`src/rtl/sha256_host_pkg.sv`:
```
// +--------------------------------------------------------------------+
// | sha256_host_pkg : shared types and sizes for the SHA-256 host driver |
// | Rev 1.0                                                              |
// +--------------------------------------------------------------------+
`default_nettype none

package sha256_host_pkg;

  typedef enum logic [2:0] {
    ST_IDLE    = 3'd0,
    ST_FILL    = 3'd1,
    ST_SEND    = 3'd2,
    ST_WAIT    = 3'd3,
    ST_CAPTURE = 3'd4,
    ST_DONE    = 3'd5
  } state_t;

  localparam int DIGEST_BYTES  = 32;
  localparam int MAX_BLOCK_MSG = 55;
  localparam int PTR_W         = 6;
  localparam int TIMER_W       = 10;

endpackage

`default_nettype wire

```
`src/rtl/sha256_msg_buffer.sv`:
```
// +--------------------------------------------------------------------+
// | sha256_msg_buffer : DEPTH x 8 message store, one write, one read     |
// | Rev 1.0                                                              |
// +--------------------------------------------------------------------+
`default_nettype none

module sha256_msg_buffer
  import sha256_host_pkg::*;
#(
  parameter int DEPTH = MAX_BLOCK_MSG
) (
  input  logic             clk,
  input  logic             rst_n,
  input  logic             wr_en,
  input  logic [PTR_W-1:0] wr_addr,
  input  logic [7:0]       wr_data,
  input  logic [PTR_W-1:0] rd_addr,
  output logic [7:0]       rd_data
);

  logic [7:0] r_mem [DEPTH];

  always_ff @(posedge clk or negedge rst_n) begin
    if (!rst_n) begin
      r_mem <= '{default: '0};
    end else if (wr_en && (wr_addr < PTR_W'(DEPTH))) begin
      r_mem[wr_addr] <= wr_data;
    end
  end

  // Reading one past the last entry happens at the tail of a burst; return zero.
  assign rd_data = (rd_addr < PTR_W'(DEPTH)) ? r_mem[rd_addr] : 8'h00;

endmodule

`default_nettype wire

```
`src/rtl/sha256_host_driver.sv`:
```
// +--------------------------------------------------------------------+
// | sha256_host_driver : buffers a message, bursts it to the hasher and  |
// | collects the 32-byte digest. Rev 1.0                                 |
// +--------------------------------------------------------------------+
`default_nettype none

module sha256_host_driver
  import sha256_host_pkg::*;
#(
  parameter int MAX_LEN = MAX_BLOCK_MSG,
  parameter int TIMEOUT = 511
) (
  input  logic         clk,
  input  logic         rst_n,
  input  logic         start,
  input  logic [5:0]   msg_len,
  input  logic         src_valid,
  input  logic [7:0]   src_data,
  output logic         src_ready,
  output logic [7:0]   hs_byte,
  output logic         hs_strobe,
  input  logic [7:0]   hs_digest,
  input  logic         hs_digest_valid,
  output logic [255:0] digest,
  output logic         done,
  output logic         busy,
  output logic         cmd_err,
  output logic         timeout_err,
  output logic         short_err
);

  state_t               r_state;
  state_t               w_next;
  logic [PTR_W-1:0]     r_len;
  logic [PTR_W-1:0]     r_wr_ptr;
  logic [PTR_W-1:0]     r_rd_ptr;
  logic [PTR_W-1:0]     r_byte_cnt;
  logic [TIMER_W-1:0]   r_timer;
  // Holds the first 31 digest bytes; the 32nd is merged straight into digest.
  logic [247:0]         r_shadow;

  logic                 w_accept;
  logic                 w_cmd_err;
  logic                 w_timeout_err;
  logic                 w_short_err;
  logic [PTR_W-1:0]     w_rd_addr;
  logic [7:0]           w_buf_rd;
  logic [7:0]           w_rd_byte;
  logic                 w_src_ready_nx;
  logic                 w_strobe_nx;
  logic                 w_busy_nx;
  logic                 w_done_nx;

  assign w_accept  = (r_state == ST_FILL) && src_valid && src_ready;
  assign w_rd_addr = (r_state == ST_FILL) ? '0 : r_rd_ptr + 1'b1;
  // A one-byte message is written and loaded onto hs_byte on the same edge.
  assign w_rd_byte = (w_accept && (r_wr_ptr == w_rd_addr)) ? src_data : w_buf_rd;

  sha256_msg_buffer #(
    .DEPTH (MAX_LEN)
  ) u_buf (
    .clk     (clk),
    .rst_n   (rst_n),
    .wr_en   (w_accept),
    .wr_addr (r_wr_ptr),
    .wr_data (src_data),
    .rd_addr (w_rd_addr),
    .rd_data (w_buf_rd)
  );

  always_ff @(posedge clk or negedge rst_n) begin
    if (!rst_n) r_state <= ST_IDLE;
    else        r_state <= w_next;
  end

  always_comb begin
    w_next        = r_state;
    w_cmd_err     = 1'b0;
    w_timeout_err = 1'b0;
    w_short_err   = 1'b0;
    case (r_state)
      ST_IDLE: begin
        if (start) begin
          if ((msg_len != '0) && (msg_len <= PTR_W'(MAX_LEN))) w_next = ST_FILL;
          else                                                 w_cmd_err = 1'b1;
        end
      end
      ST_FILL: begin
        if (w_accept && (r_wr_ptr == r_len - 1'b1)) w_next = ST_SEND;
      end
      ST_SEND: begin
        if (r_rd_ptr == r_len - 1'b1) w_next = ST_WAIT;
      end
      ST_WAIT: begin
        if (hs_digest_valid) begin
          w_next = ST_CAPTURE;
        end else if (r_timer == TIMER_W'(TIMEOUT - 1)) begin
          w_next        = ST_IDLE;
          w_timeout_err = 1'b1;
        end
      end
      ST_CAPTURE: begin
        if (!hs_digest_valid) begin
          w_next      = ST_IDLE;
          w_short_err = 1'b1;
        end else if (r_byte_cnt == PTR_W'(DIGEST_BYTES - 1)) begin
          w_next = ST_DONE;
        end
      end
      ST_DONE:  w_next = ST_IDLE;
      default:  w_next = ST_IDLE;
    endcase
  end

  always_comb begin
    w_src_ready_nx = (w_next == ST_FILL);
    w_strobe_nx    = (w_next == ST_SEND);
    w_busy_nx      = (w_next != ST_IDLE);
    w_done_nx      = (w_next == ST_DONE);
  end

  always_ff @(posedge clk or negedge rst_n) begin
    if (!rst_n) begin
      src_ready   <= 1'b0;
      hs_strobe   <= 1'b0;
      hs_byte     <= 8'h00;
      busy        <= 1'b0;
      done        <= 1'b0;
      cmd_err     <= 1'b0;
      timeout_err <= 1'b0;
      short_err   <= 1'b0;
      digest      <= '0;
      r_len       <= '0;
      r_wr_ptr    <= '0;
      r_rd_ptr    <= '0;
      r_byte_cnt  <= '0;
      r_timer     <= '0;
      r_shadow    <= '0;
    end else begin
      src_ready   <= w_src_ready_nx;
      hs_strobe   <= w_strobe_nx;
      busy        <= w_busy_nx;
      done        <= w_done_nx;
      cmd_err     <= w_cmd_err;
      timeout_err <= w_timeout_err;
      short_err   <= w_short_err;
      case (r_state)
        ST_IDLE: begin
          if (w_next == ST_FILL) begin
            r_len    <= msg_len;
            r_wr_ptr <= '0;
            r_rd_ptr <= '0;
          end
        end
        ST_FILL: begin
          if (w_accept) r_wr_ptr <= r_wr_ptr + 1'b1;
          if (w_next == ST_SEND) begin
            hs_byte  <= w_rd_byte;
            r_rd_ptr <= '0;
          end
        end
        ST_SEND: begin
          if (w_next == ST_SEND) begin
            r_rd_ptr <= r_rd_ptr + 1'b1;
            hs_byte  <= w_rd_byte;
          end else begin
            hs_byte <= 8'h00;
            r_timer <= '0;
          end
        end
        ST_WAIT: begin
          r_timer <= r_timer + 1'b1;
          if (hs_digest_valid) begin
            r_shadow   <= {r_shadow[239:0], hs_digest};
            r_byte_cnt <= PTR_W'(1);
          end
        end
        ST_CAPTURE: begin
          if (hs_digest_valid) begin
            r_shadow   <= {r_shadow[239:0], hs_digest};
            r_byte_cnt <= r_byte_cnt + 1'b1;
          end
          if (w_next == ST_DONE) digest <= {r_shadow, hs_digest};
        end
        default: ;
      endcase
    end
  end

endmodule

`default_nettype wire

```
`config.mk`:
```
export PLATFORM = asap7
export DESIGN_NAME = sha256_host_driver
export DESIGN_NICKNAME = d
export VERILOG_FILES = /design/src/rtl/sha256_host_pkg.sv /design/src/rtl/sha256_msg_buffer.sv /design/src/rtl/sha256_host_driver.sv
export SDC_FILE = /design/constraint.sdc
export NUM_CORES = 2
export LEC_CHECK = 0
export ABC_AREA = 0
export BUFFER_PORTS_ARGS = -buffer_cell BUFx4_ASAP7_75t_R
export CAP_MARGIN = 0
export CORE_ASPECT_RATIO = 0.5
export CORE_MARGIN = 1.5
export CORE_UTILIZATION = 61
export CORNER = BC
export CTS_BUF_LIST = BUFx8_ASAP7_75t_R BUFx16f_ASAP7_75t_R
export DETAILED_ROUTE_END_ITERATION = 8
export PLACE_DENSITY = 0.81
export SETUP_SLACK_MARGIN = 40.0
export SLEW_MARGIN = 10
export SYNTH_ARGS = -nofsm -noshare
export SYNTH_HDL_FRONTEND = slang
export SYNTH_SLANG_ARGS = --single-unit
```
`constraint.sdc`:
```
# times in ps, capacitances in fF
create_clock -name clk -period 340 [get_ports clk]
set_input_delay 34 -clock clk [delete_from_list [all_inputs] [get_ports clk]]
set_output_delay 34 -clock clk [all_outputs]
set_load 0.5 [all_outputs]
```
# Word-level counts from Yosys, hierarchy flattened
# Index checks and enable logic that the tools add are counted.
[classes] n_addsub=5 n_lt_le_gt_ge=6 eq_ne=19 mux=40 bitwise_logic=2 reduce_logical=24
[ops] cell="bitwise mux 440 bit" count=1
[ops] cell="two-way mux 8 bit" count=7
[ops] cell="binary-select mux 8 bit (select 6 bit)" count=1
[ops] cell="demux 8 bit (select 6 bit)" count=1
[ops] cell="two-way mux 6 bit" count=7
[ops] cell="two-way mux 3 bit" count=8
[ops] cell="one-hot mux 6 bit (2 select lines)" count=2
[ops] cell="one-hot mux 10 bit (2 select lines)" count=1
[ops] cell="adder 6 x 1 -> 6 bit, second input constant" count=3
[ops] cell="equality test 6 bit" count=3
[ops] cell="one-hot mux 6 bit (3 select lines)" count=1
[ops] cell="one-hot mux 8 bit (2 select lines)" count=1
[ops] cell="one-hot mux 3 bit (5 select lines)" count=1
[ops] cell="greater-or-equal comparator 7 bit, second input constant" count=2
[ops] cell="NOT 6 -> 7 bit" count=2
[ops] cell="< comparator 6 bit, second input constant" count=2
[ops] cell="!= test 2 bit, second input constant" count=6
[ops] cell="adder 10 x 1 -> 10 bit, second input constant" count=1
[ops] cell="equality test 10 x 9 -> 1 bit, second input constant" count=1
[ops] cell="two-way mux 10 bit" count=1
[ops] cell="AND reduction 2 bit" count=5
[ops] cell="equality test 3 x 2 -> 1 bit, second input constant" count=3
[ops] cell="two-way mux 1 bit" count=8
[ops] cell="nonzero test 2 bit" count=4
[ops] cell="14 further kinds" count=24
[word_totals] ff_bits=996 out_inout_bits=271 elab_cells=167

# Longest topological paths before layout
[depth] depth_word=10 ltp_mapped=12

# By module
# A second synthesis with hierarchy kept.
[hier_totals] cells_unflattened=4685 area_unflattened_um2=700.190
[modules_own_cells] mod="sha256_host_driver" instances=1 cells_each=2218 area_per_inst_um2=356.189 seq_area_each_um2=210.768
[modules_own_cells] mod="sha256_msg_buffer" instances=1 cells_each=2467 area_per_inst_um2=344.001 seq_area_each_um2=166.795

# Worst setup path after synthesis
# Ideal clock, no wire load.
[synth_path] kind="register to register" startpoint="register r_rd_ptr[1]" endpoint="register hs_byte[5]" setup_time_ps=14.6 t_arrival_ps=240.6 required_ps=325.4 setup_slack_ps=84.8 path_stages_with_launch=12 n_path_buf=3 path_cell_list="DFFASRHQNx1 BUFx6f OR3x1 BUFx6f XNOR2x1 NAND2x2 BUFx6f OAI21x1 AO22x1 OA211x2 AOI211x1 AO21x2"
[synth_between] elab_chain_cells=10
[synth_lines] item="from (decl)" line_no="sha256_host_driver.sv:36" rtl="logic [PTR_W-1:0] r_rd_ptr;"
[synth_lines] item="from (signal assigned)" line_no="sha256_host_driver.sv:164" rtl="r_rd_ptr <= r_rd_ptr + 1'b1;"
[synth_lines] item="adder 6 x 1 -> 6 bit" line_no="sha256_host_driver.sv:55" rtl="assign w_rd_addr = (r_state == ST_FILL) ? '0 : r_rd_ptr + 1'b1;"
[synth_lines] item="two-way mux 6 bit" line_no="sha256_host_driver.sv:55"
[synth_lines] item="NOT 6 -> 7 bit (implied by the code)" line_no="sha256_msg_buffer.sv:32" rtl="assign rd_data = (rd_addr < PTR_W'(DEPTH)) ? r_mem[rd_addr] : 8'h00;"
[synth_lines] item="binary-select mux 8 bit (select 6 bit)" line_no="sha256_msg_buffer.sv:32"
[synth_lines] item="two-way mux 8 bit (implied by the code) (2 in series)" line_no="sha256_msg_buffer.sv:32"
[synth_lines] item="two-way mux 8 bit" line_no="sha256_msg_buffer.sv:32"
[synth_lines] item="two-way mux 8 bit" line_no="sha256_host_driver.sv:57" rtl="assign w_rd_byte = (w_accept && (r_wr_ptr == w_rd_addr)) ? src_data : w_buf_rd;"
[synth_lines] item="two-way mux 8 bit, on equally long branches" line_no="sha256_host_driver.sv:163, sha256_host_driver.sv:157"
[synth_lines] item="one-hot mux 8 bit (2 select lines)" line_no="sha256_host_driver.sv:147" rtl="case (r_state)"
[synth_lines] item="to (signal assigned)" line_no="sha256_host_driver.sv:158" rtl="hs_byte <= w_rd_byte;"
[synth_lines] item="to (signal assigned)" line_no="sha256_host_driver.sv:165" rtl="hs_byte <= w_rd_byte;"
[synth_lines] item="to (decl)" line_no="sha256_host_driver.sv:20" rtl="output logic [7:0] hs_byte,"
# Several ways; a longest one is shown, not always the timed one. The select of a mux whose other input is x is not followed.
# A chain may end at the register's enable or synchronous reset.

# Worst setup path in the final report
[layout_path] startpoint="register r_state[2]" endpoint="register r_shadow[108]"
[layout_between] elab_chain_cells=3
[layout_lines] item="from (decl)" line_no="sha256_host_driver.sv:32" rtl="state_t r_state;"
[layout_lines] item="from (signal assigned)" line_no="sha256_host_driver.sv:73" rtl="else r_state <= w_next;"
[layout_lines] item="equality test 3 bit / equality test 3 x 2 -> 1 bit (equally long branches)" line_no="sha256_host_driver.sv:147"
[layout_lines] item="OR reduction 2 bit (no source line) (*)"
[layout_lines] item="AND reduction 2 bit (no source line) (*)"
[layout_lines] item="to (signal assigned)" line_no="sha256_host_driver.sv:174" rtl="r_shadow <= {r_shadow[239:0], hs_digest};"
[layout_lines] item="to (signal assigned)" line_no="sha256_host_driver.sv:180" rtl="r_shadow <= {r_shadow[239:0], hs_digest};"
[layout_lines] item="to (decl)" line_no="sha256_host_driver.sv:40" rtl="logic [247:0] r_shadow;"
# Mark *: on every way between the ends. The rest lies on a longest branch, timed or not.

==> qor.csv <==
metric,value,unit
cp_max_fo,42,
wl_per_cell,2.74,um
initial_core_util,61.4,%
slew_viol_final,0,
hold_violations,0,
fin_tns_setup,0,ps
worstSetupEndpointType,flop,
cts.path.max_buffers,3,
drive_gt1_share,30.5,%
setup_viol,0,
worstHoldStart,hs_digest[4],
drt_pass1_iterations,4,
power_density,15300,nW/um^2
path_cells,BUFx3 -> BUFx3 -> AND3x1 -> OAI21x1 -> BUFx3 -> BUFx6f -> BUFx12f -> AOI21x1,
grt_use_m4,4.01,%
wl,16200,um
clockRootBuffer,BUFx16f,
yosys_warnings,1,
setup_slack,31.7,ps
grt_max_degree,108,
grt_pass1_wl,24400,um
skew,8.41,ps
io_buffer_count,297,
slowest_delay,52,ps
dieArea,1370,sq um
yosys_register_bits,996,
syn_area_per_cell,0.157,sq um
drc_errors,0,
netlist_area,697,sq um
ctsHtreeMaxLevel,2,
yosys.cell_types.count,51,
cts_sinks,996,
synth_cells,4426,
ys.flop_type,DFFASRHQNx1,
cp_slowest_cell,DFFASRHQNx1,
whs_endpoint,r_shadow[4],
seqPwrFrac,44.6,%
first_global_vias,41843,
r2r_slack,32,ps
reg2reg_from,r_state[2],
cts_tree,done,
fillers,5466,
row_count,88,
worstMarginPinSlew,238,ps
rsz0062_at_grt,true,
drtAntennaViolNets,0,
yosysSeqAreaShare,54.2,%
p_comb_share,31.4,%
max_freq,3240,MHz
post_drt_via_cell_ratio,8.04,
core_area,1130,sq um
top_usage_layer,M2,
clkSlewWorstSetupHoldPaths,16,ps
layout.area.seq,378,sq um
arrival,358,ps
cp_data_required_time,390,ps
p_leak,461,nW
min_period,308,ps
grt_overflow,0,
crit_path_frequent_cell,BUFx3,
use_m3,29.1,%
reg2reg_depth,8,
hold_class,primary input to flop,
internal_power,0.00810,W
grt_usage,13.8,%
fin_crit_sh,90.7,%
slew_headroom,25.6,%
dp_hpwl,11000,um
vias,47481,
crit_type,flop to flop,
cts_buffers,44,
post-place-ws,25.2,ps
crit_path_start_kind,flop,
die_x,50.8,um
grtUsagem2,32.1,%
multi_input_area,277,sq um
num_antenna_cells,0,
hold_depth,4,
switching_share,32.9,%
worstReg2RegEnd,r_shadow[108],
vdd_drop_max,0.00759,V
status,completed,
power.switching,0.00398,W
clock_power_share,24.0,%
num_io_pins,298,
async_flop_share,100,%
nets,5678,
initialDrtViolationCount,1597,
clock_latency,72,ps
synthToLayoutAreaGrowth,13.5,%
maxCapViolCount,0,
gp_congestion,0.652,
die_h,26.9,um
## logic make-up after synthesis
kind of cell | Yosys count | share of synthesized area (%)
flip-flops | 996 | 54.2
AND/OR/NAND/NOR | 1359 | 17.5
XOR/XNOR | 20 | 0.469
AO/OA/AOI/OAI | 1397 | 21.9
other | 1 | 0.00628
buffers and inverters | 653 | 6.01
## layout by cell type, fill, tap and decap left out, types with 45 or more instances in the layout
cell,instances
AND2x2,350
AND3x1,77
AO21x1,225
AO221x1,96
AOI21x1,254
BUFx2,45
BUFx3,117
BUFx4,296
DFFASRHQNx1,996
INVx1,324
NAND2x1,720
NOR2x1,86
OA211x2,53
OA21x2,654
TIEHIx1,996
## synthesized netlist by cell type, types with 6 or more instances
| cell | n | area (sq um) |
|---|---|---|
| DFFASRHQNx1 | 996 | 378 |
| NAND2x1 | 720 | 63.0 |
| OA21x2 | 654 | 66.7 |
| AND2x2 | 350 | 30.6 |
| INVx1 | 320 | 14.0 |
| AOI21x1 | 254 | 29.6 |
| AO21x1 | 225 | 19.7 |
| BUFx2 | 214 | 15.6 |
| AO221x1 | 96 | 14.0 |
| NOR2x1 | 87 | 7.61 |
| AND3x1 | 79 | 6.91 |
| BUFx3 | 71 | 6.21 |
| OA211x2 | 53 | 6.18 |
| OR3x1 | 36 | 3.15 |
| AO32x1 | 26 | 3.03 |
| OAI21x1 | 25 | 2.92 |
| AO22x1 | 23 | 3.02 |
| BUFx6f | 23 | 3.35 |
| OR4x1 | 21 | 2.14 |
| BUFx4f | 20 | 2.33 |
| OR2x2 | 17 | 1.49 |
| AND4x1 | 16 | 1.63 |
| XNOR2x2 | 11 | 1.76 |
| AND2x4 | 10 | 1.46 |
| NAND2x2 | 8 | 1.17 |
| AO21x2 | 6 | 0.612 |
| AOI211x1 | 6 | 1.05 |
## worst max path at each step
stage | from | to | slack, ps | depth (start not counted)
after floorplan | r_rd_ptr[1] | hs_byte[5] | 85 | 11
after global placement | r_rd_ptr[1] | hs_byte[5] | 33 | 8
after detailed placement | r_rd_ptr[0] | hs_byte[5] | 25 | 8
after CTS | r_rd_ptr[2] | hs_byte[6] | 40 | 9
after global routing | r_state[2] | r_shadow[61] | 38 | 8
final | r_state[2] | r_shadow[108] | 32 | 8
## repair_timing
action / in CTS / in global routing
pin swaps: 0 / 3
endpoints found under the setup margin: 133 / 306
hold endpoints to repair: 154 / 0
cloned: 1 / 1
hold buffers: 46 / 0
setup buffers: 10 / 13
## layer usage
metal  routed length [um]  vias up
M7                      4        -
M6                     15        2
M5                    483       20
M4                   2460      536
M3                   8250     4234
M2                   4960    26603
M1                      -    16086
## worst max-delay path, delay by kind of cell (launching register included)
family | cells | cell delay [ps]
buffers and inverters | 5 | 112
DFF | 1 | 52
AOI/OAI and AO/OA | 2 | 37
and+or+nand+nor | 1 | 25
## stage by stage
| step | std cells | area (sq um) | util (%) | hold WS [ps] | power, W |
|---|---|---|---|---|---|
| final | 5906 | 791 | 69.7 | 10.1 | 0.0121 |
| after global routing | 5906 | 791 | 69.7 | 5.08 | 0.0123 |
| after CTS | 5892 | 789 | 69.6 | 0.810 | 0.0120 |
| after detailed placement | 5755 | 766 | 67.6 | 39.7 | 0.00910 |
| after global placement | 5755 | 766 | 67.6 | 38.9 | 0.00906 |
| after floorplan | 5421 | 740 | - | 17.1 | 0.00851 |
## flip-flops by register name, summed over array words and instances (netlist names), 3 cells and up
| register | cells |
|---|---|
| r_timer | 10 |
| r_wr_ptr | 6 |
| u_buf.r_mem | 440 |
| r_len | 6 |
| r_shadow | 248 |
| digest | 256 |
| r_byte_cnt | 6 |
| r_state | 3 |
| r_rd_ptr | 6 |
| hs_byte | 8 |
## area by class of cell
cell class,instances,area share (%)
Clock buffer,55,2.03
Timing Repair Buffer,510,6.69
Clock inverter,25,0.271
Tap cell,221,0.815
Tie cell,996,5.51
Multi-Input combinational cell,2777,35.1
Inverter,325,1.84
Timing Repair inverter,1,0.0111
Sequential cell,996,47.8
## power groups by stage
| stage | Clock (W) | Sequential, W | Combinational (W) |
|---|---|---|---|
| 2_1_floorplan | 0 | 0.00534 | 0.00316 |
| 3_3_place_gp | 0 | 0.00547 | 0.00359 |
| 3_5_place_dp | 0 | 0.00547 | 0.00363 |
| 4_1_cts | 0.00290 | 0.00537 | 0.00370 |
| 5_1_grt | 0.00302 | 0.00540 | 0.00390 |
| 6_report | 0.00290 | 0.00538 | 0.00379 |
Power figures use the tool's default switching activity.
